==> config.mk <==
export PLATFORM = asap7
export DESIGN_NAME = imem_loader
export DESIGN_NICKNAME = d
export VERILOG_FILES = /design/src/rtl/imem_loader_pkg.sv /design/src/rtl/imem_loader_word_packer.sv /design/src/rtl/imem_loader.sv
export SDC_FILE = /design/constraint.sdc
export NUM_CORES = 1
export LEC_CHECK = 0
export BUFFER_PORTS_ARGS = -buffer_cell BUFx2_ASAP7_75t_R
export CAP_MARGIN = 10
export CORE_UTILIZATION = 45
export CORNER = TC
export CTS_CLUSTER_DIAMETER = 25
export DETAILED_ROUTE_END_ITERATION = 6
export GPL_ROUTABILITY_DRIVEN = 0
export PLACE_DENSITY = 0.7
export SYNTH_ARGS = -nofsm -noshare
export SYNTH_HDL_FRONTEND = slang
export SYNTH_SLANG_ARGS = --single-unit
==> constraint.sdc <==
# times in ps, capacitances in fF
create_clock -name clk -period 450 [get_ports clk]
set_clock_uncertainty 5 [all_clocks]
set_input_delay 90 -clock clk [delete_from_list [all_inputs] [get_ports clk]]
set_output_delay 90 -clock clk [all_outputs]
set_load 2 [all_outputs]
==> src/rtl/imem_loader_pkg.sv <==
// Shared types and constants for the boot-time instruction memory loader.
package imem_loader_pkg;

   localparam int unsigned BYTE_IDX_W          = 2;
   localparam int unsigned DEPTH_WORDS_DEFAULT = 32;

   typedef enum logic [2:0] {
      S_IDLE,
      S_COUNT,
      S_DATA,
      S_CHECK,
      S_DONE,
      S_ERROR
   } state_t;

endpackage

==> src/rtl/imem_loader_word_packer.sv <==
// Assembles four stream bytes, LSB first, into one 32-bit little-endian word.
module word_packer
   import imem_loader_pkg::*;
(
   input  logic        clk,
   input  logic        rst,
   input  logic        clear,
   input  logic        accept,
   input  logic [7:0]  data,
   output logic        word_ready_c,
   output logic [31:0] word_c
);

   logic [BYTE_IDX_W-1:0] byte_idx;
   logic [31:0]           asm_q;

   always_ff @(posedge clk) begin
      if (!rst) begin
         byte_idx <= '0;
         asm_q    <= '0;
      end else if (clear) begin
         byte_idx <= '0;
         asm_q    <= '0;
      end else if (accept) begin
         asm_q[{byte_idx, 3'b000} +: 8] <= data;
         byte_idx                       <= byte_idx + BYTE_IDX_W'(1);
      end
   end

   // The fourth byte bypasses the register so the word is ready on its accept edge.
   assign word_ready_c = accept && (byte_idx == '1);
   assign word_c       = {data, asm_q[23:0]};

endmodule

==> src/rtl/imem_loader.sv <==
// Byte-stream program loader: writes words to instruction memory, checks an XOR
// trailer and holds the CPU in reset until a clean load completes.
module imem_loader
   import imem_loader_pkg::*;
#(
   parameter int unsigned DEPTH_WORDS = DEPTH_WORDS_DEFAULT,
   parameter int unsigned ADDR_W      = 5
) (
   input  logic              clk,
   input  logic              rst,
   input  logic              start,
   input  logic              in_valid,
   input  logic [7:0]        in_data,
   output logic              in_ready,
   output logic              mem_we,
   output logic [ADDR_W-1:0] mem_addr,
   output logic [31:0]       mem_wdata,
   output logic              cpu_rst,
   output logic              done,
   output logic              err
);

   state_t            state;
   state_t            state_nxt;
   logic              accept;
   logic              bad_count;
   logic              last_word;
   logic [ADDR_W-1:0] word_idx;
   logic [ADDR_W-1:0] n_last;
   logic [7:0]        xacc;
   logic              word_ready_c;
   logic [31:0]       word_c;
   logic              ready_dec;
   logic              done_d;
   logic              err_d;
   logic              cpu_rst_d;

   assign accept    = in_valid && in_ready;
   assign bad_count = (in_data == 8'd0) || (32'(in_data) > DEPTH_WORDS);
   assign last_word = (word_idx == n_last);

   word_packer u_packer (
      .clk          (clk),
      .rst          (rst),
      .clear        ((state == S_COUNT) && accept),
      .accept       ((state == S_DATA) && accept),
      .data         (in_data),
      .word_ready_c (word_ready_c),
      .word_c       (word_c)
   );

   always_ff @(posedge clk) begin
      if (!rst) state <= S_IDLE;
      else      state <= state_nxt;
   end

   always_comb begin
      state_nxt = state;
      case (state)
         S_IDLE:  if (start) state_nxt = S_COUNT;
         S_COUNT: if (accept) state_nxt = bad_count ? S_ERROR : S_DATA;
         S_DATA:  if (word_ready_c && last_word) state_nxt = S_CHECK;
         S_CHECK: if (accept) state_nxt = (in_data == xacc) ? S_DONE : S_ERROR;
         S_DONE:  if (start) state_nxt = S_COUNT;
         S_ERROR: if (start) state_nxt = S_COUNT;
         default: state_nxt = S_IDLE;
      endcase
   end

   always_comb begin
      ready_dec = 1'b0;
      done_d    = 1'b0;
      err_d     = 1'b0;
      cpu_rst_d = 1'b1;
      case (state)
         S_COUNT, S_DATA, S_CHECK: ready_dec = 1'b1;
         S_DONE: begin
            done_d    = 1'b1;
            cpu_rst_d = 1'b0;
         end
         S_ERROR: err_d = 1'b1;
         default: ;
      endcase
   end

   // in_ready depends on state alone so the source never sees a valid-to-ready path.
   assign in_ready = ready_dec;

   always_ff @(posedge clk) begin
      if (!rst) begin
         done    <= 1'b0;
         err     <= 1'b0;
         cpu_rst <= 1'b1;
      end else begin
         done    <= done_d;
         err     <= err_d;
         cpu_rst <= cpu_rst_d;
      end
   end

   // Write registers are separate from the assembler, so intake never stalls.
   always_ff @(posedge clk) begin
      if (!rst) begin
         mem_we    <= 1'b0;
         mem_addr  <= '0;
         mem_wdata <= '0;
         word_idx  <= '0;
         n_last    <= '0;
         xacc      <= '0;
      end else begin
         mem_we <= word_ready_c;
         if ((state == S_COUNT) && accept) begin
            n_last   <= ADDR_W'(in_data - 8'd1);
            word_idx <= '0;
            xacc     <= '0;
         end
         if ((state == S_DATA) && accept) xacc <= xacc ^ in_data;
         if (word_ready_c) begin
            mem_addr  <= word_idx;
            mem_wdata <= word_c;
            word_idx  <= word_idx + ADDR_W'(1);
         end
      end
   end

endmodule

* Yosys cells after proc, flatten, opt, wreduce, memory -nomap -nowiden
Cells that the tools add are included.
** Operators by class
- Multiplexer cells :: 16
- Add/sub/neg operators :: 4
- Shift operators :: 2
- Eq/ne operators :: 12
- Order comparisons :: 1
- Bitwise operators :: 2
- Reduce and logical (&&, ||, !) cells :: 14
** Operators by type and width (number)
- $bwmux W32 :: 1
- $shift A8 B7 Y32 const A :: 1
- $shiftx A8 B7 Y32 :: 1
- $mux W8 :: 2
- $mux W3 :: 5
- $pmux W3 S4 :: 1
- $mux W5 :: 2
- $eq A8 B8 Y1 :: 1
- $gt A8 B6 Y1 const B :: 1
- $logic_not A8 Y1 :: 1
- $xor A8 B8 Y8 :: 1
- $neg A5 Y7 :: 1
- $eq A3 B2 Y1 const B :: 2
- $eq A3 B3 Y1 const B :: 2
- $reduce_or A3 Y1 :: 2
- $add A5 B1 Y5 const B :: 1
- $eq A5 B5 Y1 :: 1
- $logic_and A1 B1 Y1 :: 5
- $mux W1 :: 5
- $sub A5 B1 Y5 const B :: 1
- $ne A2 B1 Y1 const B :: 2
- $ne A2 B2 Y1 const B :: 2
- $reduce_and A4 Y1 :: 1
- $reduce_bool A2 Y1 :: 2
- other kinds (7) :: 7
** Word-level totals
- Bits in registers :: 96
- Input bits :: 12
- Word-level logic and storage cells :: 63
- Output and inout bits :: 42

* Longest topological paths before layout
Gate-level depths: netlist (run 1).
- Word-level depth :: 9
- Gate-level depth with buffers :: 9
- Mapped depth without buffers :: 5

* Modules after synthesis
A second synthesis (run 1) with hierarchy kept.
** Unflattened totals
- Cells, all modules :: 509
- Area total of the unflattened synthesis :: 63.510 um^2
** Modules (own cells, without submodules)
- imem_loader :: instances 1, area each 44.338 um^2, cells each 357, seq. area each 18.079 um^2
- word_packer :: instances 1, area each 19.173 um^2, cells each 152, seq. area each 7.582 um^2

* Least setup slack after synthesis (run 1)
OpenSTA, ideal clock, no wires.
- Path type :: input to register
- From :: input in_valid
- To :: register u_packer.asm_q[13]
- Required time :: 424.9 ps
- Setup time :: 20.1 ps
- Stages on the path :: 8
- Path slack :: 155.6 ps
- Path buffers :: 3
- Data arrival time :: 269.2 ps
- Cell sequence :: NAND2x1 OR3x2 BUFx6f OR3x1 BUFx6f BUFx12f NAND2x1 OA211x2
** On the way
- Cells in the longest elaborated chain, start to end :: 3
- Elaborated cells on any way between the ends :: 4
- Those cells by class :: reduce/logical (4)
** RTL lines
- start: declaration :: RTL line imem_loader.sv:12 : input logic in_valid,
- $logic_and A1 B1 Y1 * :: RTL line imem_loader.sv:38 : assign accept = in_valid && in_ready;
- $logic_and A1 B1 Y1 :: RTL line imem_loader.sv:45 : .clear ((state == S_COUNT) && accept),
- $reduce_or A2 Y1 (no source line)
- end signal: indexed assignment :: RTL line imem_loader_word_packer.sv:25 : asm_q[{byte_idx, 3'b000} +: 8] <= data;
- end: declaration :: RTL line imem_loader_word_packer.sv:15 : logic [31:0] asm_q;
Mark *: on every way between the ends. The rest lies on a longest branch, timed or not.
A chain may end at the register's enable or synchronous reset.

* Worst setup path in the final report (run 1)
- From :: register state[1]
- To :: register u_packer.asm_q[23]
** On the way
- Cells in the longest elaborated chain, start to end :: 6
- Elaborated cells on any way between the ends :: 9
- Those cells by class :: eq/ne (3); mux (1); reduce/logical (5)
** RTL lines
- start: declaration :: RTL line imem_loader.sv:23 : state_t state;
- start signal: assignment :: RTL line imem_loader.sv:54 : else state <= state_nxt;
- $eq A3 B2 Y1, or another cell as far along :: RTL line imem_loader.sv:46, imem_loader.sv:75
- $reduce_or A3 Y1 :: RTL line imem_loader.sv:75 : case (state)
- $mux W1 :: RTL line imem_loader.sv:75
- $logic_and A1 B1 Y1 :: RTL line imem_loader.sv:38
- $logic_and A1 B1 Y1 :: RTL line imem_loader.sv:45
- $reduce_or A2 Y1 (no source line)
Parallel ways exist; a longest one is shown, timed or not.

==> reports/qor.txt, run 1 <==
Pint: 358 uW
Finished Layout Cells: 547
CP Class: reg2reg
Largest stage delay on the critical path: 85 ps
# port buffers: 53
Worst path arrival time: 403 ps
Slew Limit Fails: 0
Clk pwr share: 38.2%
Dominant cell type by area after synthesis: DFFHQNx1
Chip width: 13.4 um
Crit Path Max Fanout: 26
H-tree depth: 3
Drt first-iter violations: 119
Top delay family on crit path: simple AND/OR/NAND/NOR gates
TritonRoute pass-1 iters: 4
Switching Fraction: 23.8%
Top Ports: 54
First-pass GRT wire length: 1.59 mm
Cell Area, Synth: 58.2 um^2
Vias in the first global route: 3,219
Place WS: 102 ps
Post-synth top area share: 44.1%
Fraction of layout cells with a size suffix above 1: 42.2%
Gate power share: 9.9%
TritonCTS buffer count: 9
Cells along the critical path: INVx1, OR3x1, AND2x2, OA211x2
RSZ-0062 raised after global routing: false
Final TNS setup: 0 ps
Clock Tree Root: BUFx4
Post-Route WL: 977 um
Top cells by area, synth: DFFHQNx1, OA211x2, NAND2x1
Syn Area/Cell: 0.136 um^2
Post-CTS Setup Inserts: 0
Syn nets: 441
Seq cells post-synth: 88
Antenna viol nets, final: 0
Die span in y: 13.4 um
Largest net degree at the start of global routing: 34
Clock Latency Late Sink: 65 ps
Worst reg2reg setup slack: 103 ps
CP Buf/Inv Count: 1
Setup violations, final: 0
Seq pwr share: 51.9%
Post-route setup slack: 103 ps
Seq/Total Area, Yosys: 44.1%
Final HPWL DP: 655 um
Critical path startpoint category: flop
Drt via density: 6.72
Status: completed
Hold Path Class: reg2reg
Worst EP required: 506 ps
Psw: 112 uW
Residual DRC: 0
Post-cts resize count: 0
FMAX: 2.88 GHz
Critical-path top delay cell: OR3x1
Post-synth cell types: 28
DR WL/cell: 1.79 um
Worst setup EP type: flop
CTS tree: built
Nets: 472
Max VDD drop: 0.00259 V
Final period utilization: 77.2%
CTS clk-pin slew, worst paths: 28 ps
Clock Path Buffers: 2
P_leak: 0.0624 uW
Core ar.: 126 um^2
Vias: 3,675
Post-route minimum period: 347 ps
CTS Hold Bufs: 0
All-Layer GR Usage: 6.92%
Synth Warn #: 1
Max-slew headroom: 56.4%
Min Hold Slack: 58.9 ps
Syn Inst Count: 429
Worst slew pin tran: 139 ps
Final hold viol count: 0
Overflow after GRT: 0
Area growth syn-to-layout: 9.35%
Die area: 179 um^2
Starting Density: 46.3%
Maxcap violations: 0
P per Cell Area: 7380 nW/um^2
FP Rows: 41
Diode count: 0
Clk sinks: 88
Placed insts: 531
[sequential cells by signal, indices dropped and copies added (netlist names)]
| signal | count |
|---|---|
| u_packer.asm_q | 24 |
| n_last | 5 |
| mem_we | 1 |
| state | 3 |
| u_packer.byte_idx | 2 |
| word_idx | 5 |
| cpu_rst | 1 |
| mem_addr | 5 |
| err | 1 |
| done | 1 |
| mem_wdata | 32 |
| xacc | 8 |
[path summary, 6_finish.rpt]
kind | start | end | cells past startpoint
max reg2reg | state[1] | u_packer.asm_q[23] | 4
max | state[1] | u_packer.asm_q[23] | 4
min reg2reg | word_idx[4] | mem_addr[4] | 1
min | word_idx[4] | mem_addr[4] | 1
[layout by cell type (no fill, tap or decap), types with 2 or more instances in the layout]
cell type / n
OR4x1: 5
OR3x1: 9
DFFHQNx1: 88
NAND2x1: 67
NOR2x1: 2
INVx1: 53
OA21x2: 16
AND4x2: 3
XNOR2x2: 14
OAI21x1: 6
XOR2x2: 3
BUFx24: 2
OR2x2: 11
AND2x2: 6
OR5x1: 2
BUFx2: 55
AND3x1: 15
AOI21x1: 13
BUFx3: 4
BUFx4: 9
OA211x2: 65
AO21x1: 8
[power by group through the flow]
stage                     clock network [uW]  logic, uW  registers [uW]
final                                    179       46.3             244
after global routing                     189       48.5             244
after CTS                                182       46.2             244
after detailed placement                   0       45.9             254
after global placement                     0       45.7             254
after floorplan                            0       47.6             250
[cell families after synthesis]
kind of cell    count (synthesis)  synth area share [%]
simple gates                  123                  19.4
compound gates                110                  21.6
buf+inv                        91                  10.3
flops                          88                  44.1
xor+xnor                       17                  4.69
[routing by layer]
layer | vias up | GRT usage [%] | routed length, um
M3 | 188 | 12.1 | 428
M7 | - | 0 | 0
M1 | 1489 | - | -
M6 | 0 | 0 | 0
M4 | 32 | 3.46 | 91
M2 | 1966 | 16.7 | 432
M5 | 0 | 2.07 | 25
[synth_stat cells (all sizes together)]
cell type,instances
AO21,8
OR2,11
NAND2,68
OR3,10
AND5,1
NOR2,2
DFFHQN,88
AND2,6
AND4,3
OAI21,6
XNOR2,14
BUF,37
AND3,15
OR4,5
AOI221,1
OA211,65
OR5,2
OA21,16
OA31,1
INV,54
XOR2,3
AOI21,13
[area by class of cell]
type | instances | area (um^2)
clock buffer | 15 | 2.26
fill | 655 | 61.9
clock inverter | 1 | 0.117
multi-input combinational | 250 | 26.5
inverter | 54 | 2.42
sequential | 88 | 25.7
tap | 82 | 2.39
timing repair buffer | 57 | 4.21
[per-stage QoR]
stage | cell area, um^2 | util [%] | total power, uW
global placement | 61.2 | 48.8 | 299
CTS | 63.6 | 50.7 | 472
finish | 63.6 | 50.7 | 469
floorplan | 58.2 | - | 297
global route | 63.6 | 50.7 | 481
detailed placement | 61.2 | 48.8 | 300
[worst register-to-register path, stage delays in order (launching register included)]
cell	delay, ps
DFFHQNx1	82
INVx1	42
OR3x1	85
AND2x2	71
OA211x2	58
(Power assumes the default switching activity.)
==> inputs of run 2 (changes only) <==
==> constraint.sdc (replaced) <==
# times in ps, capacitances in fF
create_clock -name clk -period 325 [get_ports clk]
set_clock_uncertainty 5 [all_clocks]
set_input_delay 65 -clock clk [delete_from_list [all_inputs] [get_ports clk]]
set_output_delay 65 -clock clk [all_outputs]
set_load 2 [all_outputs]
==> reports/qor.txt, run 2 (synthesis gave the netlist of run 1 again) <==
Max reg flops: 32 (unchanged)
CTS Hold Bufs: 0 (unchanged)
Die area: 179 um^2 (unchanged)
Maxcap violations: 0 (unchanged)
Largest stage delay on the critical path: 69 ps (-16 ps)
CP Class: reg2out
Vias in the first global route: 3,395 (+5.5%)
P_leak: 0.0647 uW (+3.8%)
Clk sinks: 88 (unchanged)
Placed insts: 540 (+1.7%)
CTS clk-pin slew, worst paths: 29 ps (about the same)
Most frequent cells in the layout: DFFHQNx1, NAND2x1, OA211x2
Post-layout util: 51.6% (+0.92 points)
Critical-path top delay cell: DFFHQNx1
FMAX: 3.39 GHz
Reg area: 25.7 um^2 (unchanged)
Cells along the critical path: BUFx3, NAND2x1, AND2x2, BUFx2
M4 wire length: 77 um (-15%)
# port buffers: 53 (unchanged)
Starting Density: 46.3% (unchanged)
Worst slew pin tran: 91.9 ps (-47.6 ps)
Chip width: 13.4 um (unchanged)
Worst EP required: 255 ps (-251 ps)
Commonest non-fill, non-tap cell in the layout: DFFHQNx1
Setup violations, final: 0 (unchanged)
Reg-to-Reg End: word_idx[3]
Nets: 481 (+1.9%)
Top Ports: 54 (unchanged)
Status: completed
Core ar.: 126 um^2 (unchanged)
Post-route minimum period: 295 ps
Clock Path Buffers: 2 (unchanged)
DR WL/cell: 1.81 um (+1.2%)
Fraction of layout cells with a size suffix above 1: 43.2% (+1.1 points)
CTS tree: built
Fillers: 650 (-0.76%)
All-Layer GR Usage: 7.06% (+0.14 points)
Final period utilization: 90.9%
Multi-input logic area: 26.5 um^2 (unchanged)
RSZ-0062 raised after global routing: false
Overflow after GRT: 0 (unchanged)
P per Cell Area: 10,500 nW/um^2 (+42%)
Max-slew headroom: 71.3% (+15 points)
Die span in y: 13.4 um (unchanged)
Vias: 3,675 (unchanged)
Final HPWL DP: 683 um (+4.3%)
Crit Path Max Fanout: 9 (-65%)
Min Hold Slack: 37.9 ps (-21.0 ps)
Residual DRC: 0 (unchanged)
Finished Layout Cells: 556 (+1.6%)
Setup crit start: state[0]
Diode count: 0 (unchanged)
Max VDD drop: 0.00302 V (+17%)
Reg2reg path depth: 6 (+2)
Drt via density: 6.61 (-1.6%)
H-tree depth: 3 (unchanged)
WL M2: 433 um (+0.23%)
Post-cts resize count: 0 (unchanged)
TritonCTS buffer count: 9 (unchanged)
Critical Path Sink: in_ready
Biggest regs: mem_wdata x32, u_packer.asm_q x24, xacc x8
Worst setup EP type: output pin
Final hold viol count: 0 (unchanged)
Slew Limit Fails: 0 (unchanged)
TritonRoute pass-1 iters: 3 (-1)
Drt first-iter violations: 116 (-2.5%)
Hold Path Class: in2reg
Largest net degree at the start of global routing: 48 (+41%)
Clock Tree Root: BUFx4
HP Start: in_data[6]
Reg with most FFs: mem_wdata
Final TNS setup: 0 ps (unchanged)
First-pass GRT wire length: 1.62 mm (+1.8%)
Post-CTS Setup Inserts: 0 (unchanged)
FP Rows: 41 (unchanged)
Antenna viol nets, final: 0 (unchanged)
Post-Route WL: 1.01 mm (+2.9%)
Min-Delay Path Depth: 2 (+1)
M3 wire length: 456 um (+6.5%)
Worst path arrival time: 225 ps (-178 ps)
Worst reg2reg setup slack: 46 ps (-57 ps)
R2r startpoint: state[0]
Area growth syn-to-layout: 11.3%
Clock Latency Late Sink: 66 ps (+2 ps)
Critical path startpoint category: flop
[run 2: power breakdown]
group | internal (uW) | total (uW) | switching, uW
Clock | 159 | 275 | 116
Combinational | 32.4 | 71.8 | 39.3
Sequential | 328 | 332 | 4.69
[run 2: how the worst min path moves through the flow]
stage / slack (ps) / endpoint
2_1_floorplan: 56 / mem_addr[4]
3_3_place_gp: 59 / n_last[3]
3_5_place_dp: 59 / n_last[3]
4_1_cts: 38 / u_packer.asm_q[6]
5_1_grt: 35 / u_packer.asm_q[6]
6_report: 38 / u_packer.asm_q[14]
[run 2: per-stage QoR]
| stage | instance area (um^2) | total power (uW) | worst slack, ps |
|---|---|---|---|
| after floorplan | 58.2 | 412 | 43.2 |
| after global placement | 62.1 | 418 | 34.4 |
| after detailed placement | 62.1 | 418 | 31.4 |
| after CTS | 64.7 | 682 | 28.0 |
| after global routing | 64.7 | 694 | 21.3 |
| final | 64.7 | 679 | 29.6 |
[run 2: routing by layer]
metal / global-route usage (%) / share of wire [%] / up-vias
M1: - / - / 1507
M2: 16.4 / 43 / 1965
M3: 12.9 / 45 / 164
M4: 2.67 / 7.7 / 39
M5: 2.86 / 3.8 / 0
M6: 0 / 0 / 0
M7: 0 / 0 / -
[run 2: cell type report]
class,count,share of cell area (%)
Clock inverter,3,0.383
Timing Repair Buffer,66,7.81
Clock buffer,13,3.76
Inverter,54,3.74
Multi-Input combinational cell,250,41.0
Tap cell,82,3.69
Sequential cell,88,39.6
[run 2: critical path, delay by kind of cell (launching register included)]
| family | cells | cell delay (ps) |
|---|---|---|
| simple gates | 2 | 34 |
| buf+inv | 2 | 57 |
| flops | 1 | 69 |
